$ cat config.mk
export PLATFORM = ihp-sg13g2
export DESIGN_NAME = serial_word_adder_ctrl
export DESIGN_NICKNAME = d
export VERILOG_FILES = /design/src/rtl/serial_add_pkg.sv /design/src/rtl/out_skid_reg.sv /design/src/rtl/serial_word_adder_ctrl.sv
export SDC_FILE = /design/constraint.sdc
export NUM_CORES = 1
export LEC_CHECK = 0
export BUFFER_PORTS_ARGS = -buffer_cell sg13g2_buf_2
export CAP_MARGIN = 25
export CELL_PAD_IN_SITES_DETAIL_PLACEMENT = 1
export CELL_PAD_IN_SITES_GLOBAL_PLACEMENT = 2
export CORE_MARGIN = 20
export CORE_UTILIZATION = 28
export CTS_BUF_LIST = sg13g2_buf_16
export DETAILED_ROUTE_END_ITERATION = 12
export GPL_TIMING_DRIVEN = 1
export PLACE_DENSITY = 0.83
export SETUP_SLACK_MARGIN = 0.3
export SLEW_MARGIN = 20
export SYNTH_ARGS = -nofsm -noshare
export SYNTH_HDL_FRONTEND = slang
export SYNTH_SLANG_ARGS = --single-unit
$ cat constraint.sdc
create_clock -name clk -period 1.1 [get_ports clk]
set_clock_uncertainty 0.05 [all_clocks]
set_input_delay 0.11 -clock clk [delete_from_list [all_inputs] [get_ports clk]]
set_output_delay 0.11 -clock clk [all_outputs]
set_load 0.03 [all_outputs]
$ cat src/rtl/serial_add_pkg.sv
// Shared definitions for the multi-precision serial add sequencer.
// Holds the sequencer state encoding, default word geometry and the
// index-width helper used to size word_idx.
package serial_add_pkg;

   localparam int WORD_W_DEF    = 3;
   localparam int NUM_WORDS_DEF = 4;

   // Sequencer states: IDLE waits for start, RUN accepts operand words,
   // DRAIN waits for the last result word to leave the output buffer.
   typedef enum logic [1:0] {
      IDLE  = 2'd0,
      RUN   = 2'd1,
      DRAIN = 2'd2
   } state_t;

   // Width needed to index num_words words, never less than one bit.
   function automatic int idx_width(input int num_words);
      return (num_words > 1) ? $clog2(num_words) : 1;
   endfunction

endpackage

$ cat src/rtl/out_skid_reg.sv
// One-entry output buffer holding a result word and its index.
// Latency: 1 cycle from load to out_valid.
// Backpressure: holds contents while out_valid && !out_ready; refills in the
// same cycle it drains, so a word per cycle flows when out_ready stays high.
// Ports: load/load_sum/load_idx write the entry, sum_out/word_idx/out_valid
// present it, out_ready pops it, out_space says a load may happen this cycle.
module out_skid_reg
   import serial_add_pkg::*;
#(
   parameter int WORD_W = WORD_W_DEF,
   parameter int IDX_W  = idx_width(NUM_WORDS_DEF)
) (
   input  logic              clk,
   input  logic              rst,
   input  logic              load,
   input  logic [WORD_W-1:0] load_sum,
   input  logic [IDX_W-1:0]  load_idx,
   input  logic              out_ready,
   output logic [WORD_W-1:0] sum_out,
   output logic [IDX_W-1:0]  word_idx,
   output logic              out_valid,
   output logic              out_space
);

   // Empty, or being emptied this cycle: the only comb path from out_ready.
   assign out_space = !out_valid || out_ready;

   always_ff @(posedge clk) begin
      if (rst) begin
         sum_out   <= '0;
         word_idx  <= '0;
         out_valid <= 1'b0;
      end else if (load) begin
         // A load coinciding with a pop replaces the entry; valid stays up.
         sum_out   <= load_sum;
         word_idx  <= load_idx;
         out_valid <= 1'b1;
      end else if (out_valid && out_ready) begin
         out_valid <= 1'b0;
      end
   end

endmodule

$ cat src/rtl/serial_word_adder_ctrl.sv
// Multi-precision add sequencer feeding an external WORD_W-bit adder, LS word first.
// Latency: 1 cycle from operand accept to out_valid; done 1 cycle after the last output handshake.
// Backpressure: in_ready drops while the output buffer is full and out_ready is low.
// Ports: start/cin_init begin an operation; a_in/b_in/in_valid/in_ready carry operand
// words; add_* connect to the adder; sum_out/word_idx/out_valid/out_ready carry results;
// carry_out is the final carry, busy covers RUN and DRAIN, done pulses at completion.
module serial_word_adder_ctrl
   import serial_add_pkg::*;
#(
   parameter int WORD_W    = WORD_W_DEF,
   parameter int NUM_WORDS = NUM_WORDS_DEF,
   parameter int IDX_W     = idx_width(NUM_WORDS)
) (
   input  logic              clk,
   input  logic              rst,
   input  logic              start,
   input  logic              cin_init,
   input  logic [WORD_W-1:0] a_in,
   input  logic [WORD_W-1:0] b_in,
   input  logic              in_valid,
   output logic              in_ready,
   output logic [WORD_W-1:0] add_a,
   output logic [WORD_W-1:0] add_b,
   output logic              add_cin,
   input  logic [WORD_W-1:0] add_sum,
   input  logic              add_cout,
   output logic [WORD_W-1:0] sum_out,
   output logic [IDX_W-1:0]  word_idx,
   output logic              out_valid,
   input  logic              out_ready,
   output logic              carry_out,
   output logic              busy,
   output logic              done
);

   localparam logic [IDX_W-1:0] LAST_IDX = IDX_W'(NUM_WORDS - 1);

   state_t            state_q, state_d;
   logic              carry_reg;
   logic [IDX_W-1:0]  idx;
   logic              out_space;
   logic              accept;
   logic              start_ok;
   logic              drain_fire;

   // Adder inputs are driven straight through; only accepting cycles matter.
   assign add_a   = a_in;
   assign add_b   = b_in;
   assign add_cin = carry_reg;

   assign accept = in_valid && in_ready;

   always_comb begin
      state_d    = state_q;
      in_ready   = 1'b0;
      busy       = 1'b0;
      start_ok   = 1'b0;
      drain_fire = 1'b0;
      case (state_q)
         IDLE: begin
            if (start) begin
               start_ok = 1'b1;
               state_d  = RUN;
            end
         end
         RUN: begin
            busy     = 1'b1;
            in_ready = out_space;
            if (in_valid && out_space && (idx == LAST_IDX)) begin
               state_d = DRAIN;
            end
         end
         DRAIN: begin
            busy = 1'b1;
            if (out_valid && out_ready) begin
               drain_fire = 1'b1;
               state_d    = IDLE;
            end
         end
         default: state_d = IDLE;
      endcase
   end

   always_ff @(posedge clk) begin
      if (rst) begin
         state_q   <= IDLE;
         carry_reg <= 1'b0;
         idx       <= '0;
         carry_out <= 1'b0;
         done      <= 1'b0;
      end else begin
         state_q <= state_d;
         done    <= drain_fire;
         if (start_ok) begin
            carry_reg <= cin_init;
            idx       <= '0;
            carry_out <= 1'b0;
         end else if (accept) begin
            carry_reg <= add_cout;
            idx       <= idx + IDX_W'(1);
         end
         // carry_reg is final once the last word has been accepted.
         if (drain_fire) begin
            carry_out <= carry_reg;
         end
      end
   end

   out_skid_reg #(
      .WORD_W (WORD_W),
      .IDX_W  (IDX_W)
   ) u_out_skid_reg (
      .clk       (clk),
      .rst       (rst),
      .load      (accept),
      .load_sum  (add_sum),
      .load_idx  (idx),
      .out_ready (out_ready),
      .sum_out   (sum_out),
      .word_idx  (word_idx),
      .out_valid (out_valid),
      .out_space (out_space)
   );

endmodule
==> flow_metrics.tcl, run 1 <==
set metrics [dict create \
    seq_area_sq_um 642 \
    ys_warn_count 1 \
    cts_root_buf "buf_16" \
    setup_violations 0 \
    whs_path_depth 2 \
    antenna_found_initial 0 \
    nWellTaps 0 \
    grt_start_max_net_pins 8 \
    cts_tree "built" \
    setup_tns_ns 0 \
    postRouteAntennaNets 0 \
    cp-start-kind "flop" \
    grt_usage_pct 3.20 \
    irDropWorstVdd_mv 5.37 \
    clkLatencyLatePin_ns 0.12 \
    cp.arrival_ns 0.86 \
    drv_fanout 0 \
    grt_pass1_wl_mm 3.66 \
    hold_buffers 0 \
    fill_cells 266 \
    synth-seq-cells 13 \
    fin_nets 123 \
    yosysSeqAreaShare_pct 55.8 \
    hold_viol 0 \
    initial_utilization_pct 29.8 \
    drive_gt1_share_pct 37.7 \
    grt-ovfl-total 0 \
    die-area_sq_mm 0.0108 \
    reg2regPathDepth 6 \
    clock-sinks 13 \
    post-route-period-util_pct 82.6 \
    avgSynthCellArea_sq_um 17.8 \
    grt_pass1_vias 574 \
    netlist_instances 64 \
    r2r-end "add_cin" \
    die_x_microns 104 \
    cts_buffer_depth 2 \
    tightest_slew_ns 0.138 \
    cts_made_buffers 3 \
    hold-worst-slack_ns 0.120 \
    min_to "u_out_skid_reg.out_valid" \
    num_vias 530 \
    row_count 16 \
    hpwl_mm 1.72 \
    rsz0062_at_grt "true" \
    wl_per_cell_microns 22.4 \
    multi_input_area_sq_um 452 \
    drc_errors 0 \
    core_area_sq_mm 0.00383 \
    crit_fanout 4 \
    area_delta_synth_final_pct 47.9 \
    maxSlewViolCount 0 \
    cp.required_ns 1.05 \
    gp_congestion 0.491 \
    drt_iter0_drc 38 \
    outcome "finished, final reports clean" \
    clk_pin_slew_worst_paths_ns 0.02 \
    fmax_ghz 1.10 \
    die_y_microns 104 \
    routed_wl_mm 2.38 \
    reg2reg_slack_ns 0.19 \
    path_class "reg2reg" \
    drv_cap 0 \
    min_from "rst" \
    p_leak_nw 135 \
    h-tree-depth 1 \
    ys_types 21 \
    diodes 0 \
    slew_headroom_pct 94.5 \
    ios 33 \
    crit_path_end_kind "flop" \
    io_buffers 20 \
    syn_area_sq_mm 0.00114 \
    firstDrtPassIters 5 \
    power_density_mw_per_mm2 777 \
    period_minus_slack_ns 0.908 \
    hold_class "in2reg" \
    regToRegStartpoint "state_q[0]" \
    vias_per_cell 5.00 \
]
-- what timing repair did --
action	in CTS	in global routing
pin swaps	2	4
gates resized for setup	7	10
setup endpoints to repair	13	15
setup buffers	9	3
-- where the power goes --
part / switching [mW] / internal [mW]
Combinational: 0.0549 / 0.0560
Sequential: 0.00618 / 0.660
Clock: 0.134 / 0.400
-- registers in the layout (all words and copies together) (netlist names) --
signal	flops
u_out_skid_reg.sum_out	3
done	1
carry_out	1
idx	2
u_out_skid_reg.word_idx	2
u_out_skid_reg.out_valid	1
add_cin	1
state_q	2
-- area by class of cell --
| class | count | share of cell area [%] |
|---|---|---|
| multi-input combinational | 42 | 26.8 |
| inverter | 1 | 0.323 |
| timing repair buffer | 33 | 20.9 |
| clock inverter | 1 | 0.323 |
| sequential | 13 | 38.1 |
| clock buffer | 3 | 8.06 |
| tie | 13 | 5.59 |
-- layout by cell type, fill, tap and decap left out, drive strengths merged --
cell / instances
and4: 1
nor2b: 2
nand2b: 1
a21oi: 4
inv: 2
xor2: 2
nand2: 5
tiehi: 13
nor4: 1
o21ai: 1
or2: 1
and2: 7
buf: 36
nor2: 6
nand3: 3
a22oi: 1
nand4: 3
dfrbpq: 13
mux2: 4
-- worst max path at each step --
stage / start / endpoint / depth (start not counted)
global route: state_q[0] / add_cin / 6
floorplan: state_q[0] / u_out_skid_reg.sum_out[0] / 5
finish: state_q[0] / add_cin / 6
CTS: state_q[0] / u_out_skid_reg.sum_out[1] / 5
detailed placement: state_q[0] / u_out_skid_reg.sum_out[1] / 5
global placement: state_q[0] / u_out_skid_reg.sum_out[0] / 5
-- per-stage QoR --
step,worst slack (ns),utilization [%],cells,total power [mW],cell area (sq um)
after floorplan,0.213,-,76,0.735,1230
after global placement,0.139,35.6,90,0.751,1360
after detailed placement,0.0997,35.6,90,0.753,1360
after CTS,0.218,42.1,103,1.31,1610
after global routing,0.102,44.0,106,1.35,1690
final,0.192,44.0,106,1.31,1690
-- critical path, stage by stage, from the launching register on --
cell,delay (ns)
dfrbpq_2,0.18
buf_1,0.08
buf_8,0.08
nor2_1,0.06
nand2_1,0.13
o21ai_1,0.16
a21oi_2,0.05
-- logic make-up after synthesis --
logic type      count (synthesis)  synth area share, %
flops                          13                 55.8
buf+inv                         8                 5.56
other cells                     1                0.636
compound gates                  6                 4.93
mux                             4                 6.36
xor+xnor                        2                 2.54
simple gates                   30                 24.2
-- synthesized netlist by cell type (all sizes together) --
cell type	count	area (sq um)
a21oi	4	36.3
a22oi	1	10.8
and2	7	63.5
and4	1	14.5
buf	7	58.1
dfrbpq	13	637
inv	1	5.44
mux2	4	72.6
nand2	5	36.3
nand2b	1	14.5
nand3	3	27.2
nand4	3	32.7
nor2	6	43.5
nor2b	2	21.8
nor4	1	10.9
o21ai	1	9.07
or2	1	10.9
tiehi	1	7.26
xor2	2	29.0
-- per-layer routing --
| metal | share of wire, % | wire length [microns] | track usage (%) | up-vias |
|---|---|---|---|---|
| Metal3 | 38 | 908 | 4.14 | 15 |
| Metal5 | 0 | 0 | 0 | - |
| Metal1 | - | - | - | 296 |
| Metal4 | 4.0 | 95 | 0.137 | 0 |
| Metal2 | 58 | 1380 | 9.24 | 219 |
No activity file was read; power rests on OpenSTA's default activity.
==> run 2, diff against run 1 <==
Settings changed: CORE_UTILIZATION 28 to 26, PLACE_DENSITY 0.83 to 0.81.
Clock period 1.1 ns to 0.8 ns, I/O delays scaled along.
==> run 2 against run 1 <==
Net effect:
- the flow now finishes with violations (setup timing)
- largest cell class unchanged
- combinational power is 65% higher
- critical path type unchanged
- via count is 6.6% higher
- critical endpoint is now idx[1]
- total power is 41% higher
- global-route usage is 0.54 points higher
- sequential share of layout area is 3.9 points lower
- flip-flop and latch count stayed put
- routed wire length is 15% higher
- first-iteration DRC count is 37% lower
==> flow_metrics.tcl, run 2 (synthesis gave the netlist of run 1 again) <==
set metrics [dict create \
    hold_class "in2reg" \
    irDropWorstVdd_mv 3.53 \
    h-tree-depth 1 \
    p_leak_nw 136 \
    nWellTaps 0 \
    gp_congestion 0.453 \
    fin_nets 128 \
    regMostFlops "u_out_skid_reg.sum_out" \
    routed_wl_mm 2.74 \
    period_minus_slack_ns 0.922 \
    hold_viol 0 \
    area_delta_synth_final_pct 66.3 \
    grt_pass1_vias 637 \
    drc_errors 0 \
    largest_reg_flops 3 \
    drv_fanout 0 \
    violations "setup timing" \
    die_y_microns 106 \
    firstDrtPassIters 4 \
    clk_pin_slew_worst_paths_ns 0.02 \
    grt_pass1_wl_mm 4.37 \
    crit_fanout 3 \
    clock-sinks 13 \
    cts_root_buf "buf_16" \
    antenna_found_initial 0 \
    dp_slack_ns -0.102 \
    clkLatencyLatePin_ns 0.12 \
    cp.required_ns 0.75 \
    fill_cells 278 \
    cp-start-kind "flop" \
    rsz0062_at_grt "true" \
    cp.arrival_ns 0.87 \
    grt_start_max_net_pins 8 \
    cts_tree "built" \
    crit_path_end_kind "flop" \
    initial_utilization_pct 28.7 \
    die_x_microns 106 \
    postRouteAntennaNets 0 \
    drive_gt1_share_pct 41.4 \
    cts_buffer_depth 2 \
    wl_per_cell_microns 24.7 \
    power_density_mw_per_mm2 971 \
    grt-ovfl-total 0 \
    tightest_slew_ns 0.170 \
    diodes 0 \
    num_vias 565 \
    cts_made_buffers 3 \
    multi_input_area_sq_um 468 \
    row_count 16 \
    setup_ws_ns -0.122 \
    post-route-period-util_pct 115 \
    slew_headroom_pct 93.2 \
    seq_area_sq_um 648 \
    core_area_sq_mm 0.00398 \
    layout_common_cells "tiehi, buf_2, buf_8" \
    outcome "finished, violations left" \
    hpwl_mm 2.05 \
    maxSlewViolCount 0 \
    drv_cap 0 \
    hold_buffers 0 \
    vias_per_cell 5.09 \
    grt_usage_pct 3.73 \
    fmax_ghz 1.08 \
    io_buffers 20 \
    setup_violations 14 \
    die-area_sq_mm 0.0113 \
    power_mw 1.84 \
    path_class "reg2reg" \
    ios 33 \
    drt_iter0_drc 24 \
]
run 2: changes by cell type in the layout (fill, tap and decap cells not counted), moves of 3 or more:
cell      change
buf_8         +8
dfrbpq_1      -3
dfrbpq_2      +3
buf_1         +5
buf_2         -9
run 2: worst max-delay path, cell delays in order, from the launching register on:
cell and delay [ns]:
dfrbpq_2 0.18, nor2b_2 0.11, buf_2 0.10, nand4_1 0.16
xor2_1 0.14, nor2_1 0.06
run 2: area by class of cell:
type	instances	area share (%)
Sequential cell	13	34.1
Timing Repair Buffer	38	28.5
Multi-Input combinational cell	42	24.7
Clock buffer	3	7.17
Tie cell	13	4.97
Clock inverter	1	0.287
Inverter	1	0.287
run 2: what timing repair did:
item	CTS	global route
setup buffers	6	0
pin swaps	10	1
gates resized for setup	38	1
gates cloned	0	0
setup endpoints to repair	24	24
run 2: metal layers:
| layer | wire, microns | GRT usage (%) |
|---|---|---|
| Metal5 | 0 | 0 |
| Metal4 | 29 | 0.0439 |
| Metal3 | 871 | 4.48 |
| Metal2 | 1840 | 11.3 |
run 2: per-stage QoR:
step	cells	hold slack (ns)	area [sq um]	TNS, ns	utilization (%)
final	111	0.0988	1900	-0.977	47.7
after global routing	111	0.102	1900	-1.76	47.7
after CTS	111	0.0907	1890	-0.770	47.6
after detailed placement	101	0.110	1460	-0.684	36.6
after global placement	101	0.110	1460	-0.378	36.6
after floorplan	76	0.0827	1230	-0.386	-
run 2: path summary, 6_finish.rpt:
kind | slack (ns) | end | cells after the start | start
setup / recovery | -0.12 | idx[1] | 5 | state_q[0]
hold / removal | 0.1 | u_out_skid_reg.word_idx[0] | 2 | rst
setup reg to reg | -0.12 | idx[1] | 5 | state_q[0]
hold reg to reg | 0.28 | carry_out | 2 | carry_out
run 2: where the power goes:
| part | internal, mW | switching (mW) |
|---|---|---|
| logic | 0.103 | 0.0799 |
| registers | 0.908 | 0.0107 |
| clock network | 0.550 | 0.191 |
| total | 1.56 | 0.282 |
==> run 3, diff against run 2 <==
Settings changed: BUFFER_PORTS_ARGS -buffer_cell sg13g2_buf_2 to default, CORE_AREA from default to 20 20 83 86, CORE_MARGIN 20 to default, CORE_UTILIZATION 26 to default, DIE_AREA from default to 0 0 103 106, DONT_BUFFER_PORTS from default to 1, PLACE_DENSITY 0.81 to 0.72.
==> run 3 against run 2 <==
Net effect:
- the flow finishes with violations (hold timing, setup timing)
- global-route usage decreased by 0.43 points
- routed wire length down 10%
- cell count shrank 13%
- register-to-register slack gained 0.02 ns
- non-clock buffer count is 14 lower
- first-iteration DRC count up 38%
- sequential power hardly changed
- flip-flop and latch count is the same
- maximum frequency is 1.9% higher
- die area is 3.3% lower
- combinational power is 29% lower
- worst hold slack got worse by 0.14 ns
- critical path type unchanged
==> flow_metrics.tcl, run 3 (synthesis gave the netlist of run 1 again) <==
set metrics [dict create \
    grt_pass1_vias 583 \
    regMostFlops "u_out_skid_reg.sum_out" \
    layout_common_cells "tiehi, buf_1, buf_8" \
    tightest_slew_ns 0.152 \
    die_y_microns 106 \
    firstDrtPassIters 3 \
    min_from "rst" \
    cp-start-kind "flop" \
    violations "hold timing, setup timing" \
    switchingPower_mw 0.269 \
    die-area_sq_mm 0.0109 \
    reg2reg_slack_ns -0.11 \
    dp_slack_ns -0.0946 \
    clkLatencyLatePin_ns 0.12 \
    vias_per_cell 5.06 \
    setup_violations 14 \
    hpwl_mm 1.93 \
    rsz0062_at_grt "true" \
    h-tree-depth 1 \
    gp_congestion 0.471 \
    drt_iter0_drc 33 \
    crit_path_end_kind "flop" \
    p_sw_share_pct 15.0 \
    post-route-period-util_pct 113 \
    routed_wl_mm 2.46 \
    regToRegStartpoint "state_q[0]" \
    fin_nets 114 \
    period_minus_slack_ns 0.905 \
    antenna_found_initial 0 \
    cts_made_buffers 3 \
    diodes 0 \
    io_buffers 0 \
    path_class "reg2reg" \
    core_area_sq_mm 0.00377 \
    drc_errors 0 \
    pwr-share-clk_pct 41.5 \
    cp.arrival_ns 0.86 \
    die_x_microns 103 \
    irDropWorstVdd_mv 7.24 \
    reg2regPathDepth 5 \
    area_delta_synth_final_pct 46.9 \
    hold_viol 6 \
    setup_ws_ns -0.105 \
    maxSlewViolCount 0 \
    num_vias 491 \
    drv_fanout 0 \
    wl_per_cell_microns 25.4 \
    grt_start_max_net_pins 8 \
    fin_cells 97 \
    routed-wl-metal4_microns 7 \
    power_frac_seq_pct 51.2 \
    p_comb_share_pct 7.2 \
    cts_root_buf "buf_16" \
    drive_gt1_share_pct 29.9 \
    power_density_mw_per_mm2 1070 \
    nWellTaps 0 \
    fmax_ghz 1.10 \
    cp.required_ns 0.75 \
    p_leak_nw 136 \
    grt-ovfl-total 0 \
    dp_cells 88 \
    row_count 16 \
    cts_buffer_depth 2 \
    clk_pin_slew_worst_paths_ns 0.02 \
    outcome "finished, violations left" \
    ios 33 \
    hold-worst-slack_ns -0.0375 \
    cts_tree "built" \
    crit_fanout 7 \
    p_int_mw 1.53 \
    clock-sinks 13 \
    initial_utilization_pct 30.2 \
    wl_metal2_mm 1.61 \
    drv_cap 0 \
    min_to "u_out_skid_reg.out_valid" \
    grt_pass1_wl_mm 3.78 \
    postRouteAntennaNets 0 \
    grt_usage_pct 3.30 \
    r2r-end "u_out_skid_reg.word_idx[1]" \
    largest_reg_flops 3 \
    whs_path_depth 1 \
    hold_class "in2reg" \
    wl_metal3_microns 849 \
    slew_headroom_pct 93.9 \
]
run 3: cell types whose count changed in the layout (fill, tap and decap cells not counted):
| cell | previous run | this run |
|---|---|---|
| a21oi_1 | 2 | 4 |
| a21oi_2 | 2 | 0 |
| buf_1 | 11 | 13 |
| buf_16 | 4 | 3 |
| buf_2 | 13 | 1 |
| buf_8 | 12 | 9 |
| dfrbpq_1 | 7 | 5 |
| dfrbpq_2 | 6 | 8 |
| nor2_1 | 5 | 6 |
| nor2_2 | 1 | 0 |
run 3: layer usage:
metal / part of all wire [%] / vias up / track usage, %
Metal5: 0 / - / 0
Metal4: 0.28 / 0 / 0.0460
Metal3: 34 / 6 / 4.25
Metal2: 65 / 208 / 9.79
Metal1: - / 277 / -
run 3: per-stage QoR:
stage | TNS (ns) | utilization (%) | instance area [sq um] | power [mW] | hold WS, ns
floorplan | -0.386 | - | 1230 | 1.01 | 0.0827
global placement | -0.297 | 35.0 | 1320 | 1.02 | 0.0889
detailed placement | -0.608 | 35.0 | 1320 | 1.02 | 0.0930
CTS | -0.821 | 43.5 | 1640 | 1.80 | -0.0406
global route | -1.56 | 44.4 | 1680 | 1.84 | -0.0360
finish | -0.786 | 44.4 | 1680 | 1.80 | -0.0375
run 3: how the worst max path moves through the flow:
stage,startpoint,end,slack (ns)
2_1_floorplan,state_q[0],u_out_skid_reg.sum_out[0],-0.09
3_5_place_dp,state_q[0],u_out_skid_reg.sum_out[0],-0.09
4_1_cts,state_q[0],u_out_skid_reg.sum_out[0],-0.11
5_1_grt,state_q[0],u_out_skid_reg.sum_out[0],-0.15
6_report,state_q[0],u_out_skid_reg.word_idx[1],-0.11
3_3_place_gp,state_q[0],u_out_skid_reg.sum_out[1],-0.06
run 3: cell type report:
| cell class | instances | area, sq um |
|---|---|---|
| timing repair buffer | 24 | 330 |
| clock inverter | 1 | 5.44 |
| multi-input combinational | 42 | 454 |
| sequential | 13 | 651 |
| tie | 13 | 94.3 |
| inverter | 1 | 5.44 |
| fill | 258 | 2100 |
| clock buffer | 3 | 136 |
run 3: power by group through the flow:
stage | logic [mW] | registers [mW] | clock network (mW)
floorplan | 0.0788 | 0.933 | 0
global placement | 0.0963 | 0.920 | 0
detailed placement | 0.0982 | 0.920 | 0
CTS | 0.125 | 0.920 | 0.753
global route | 0.141 | 0.922 | 0.777
finish | 0.130 | 0.921 | 0.746
run 3: what timing repair did:
action / CTS / global route
pin swaps: 6 / 3
gates resized for setup: 30 / 5
endpoints found under the setup margin: 24 / 24
hold endpoints to repair: 6 / 6
gates cloned: 0 / 0
setup buffers: 4 / 1
run 3: worst max-delay path: stages, from the launching register on:
cell,delay (ns)
dfrbpq_2,0.18
nor2b_2,0.13
nand3_1,0.09
buf_4,0.12
mux2_1,0.14
and2_1,0.09
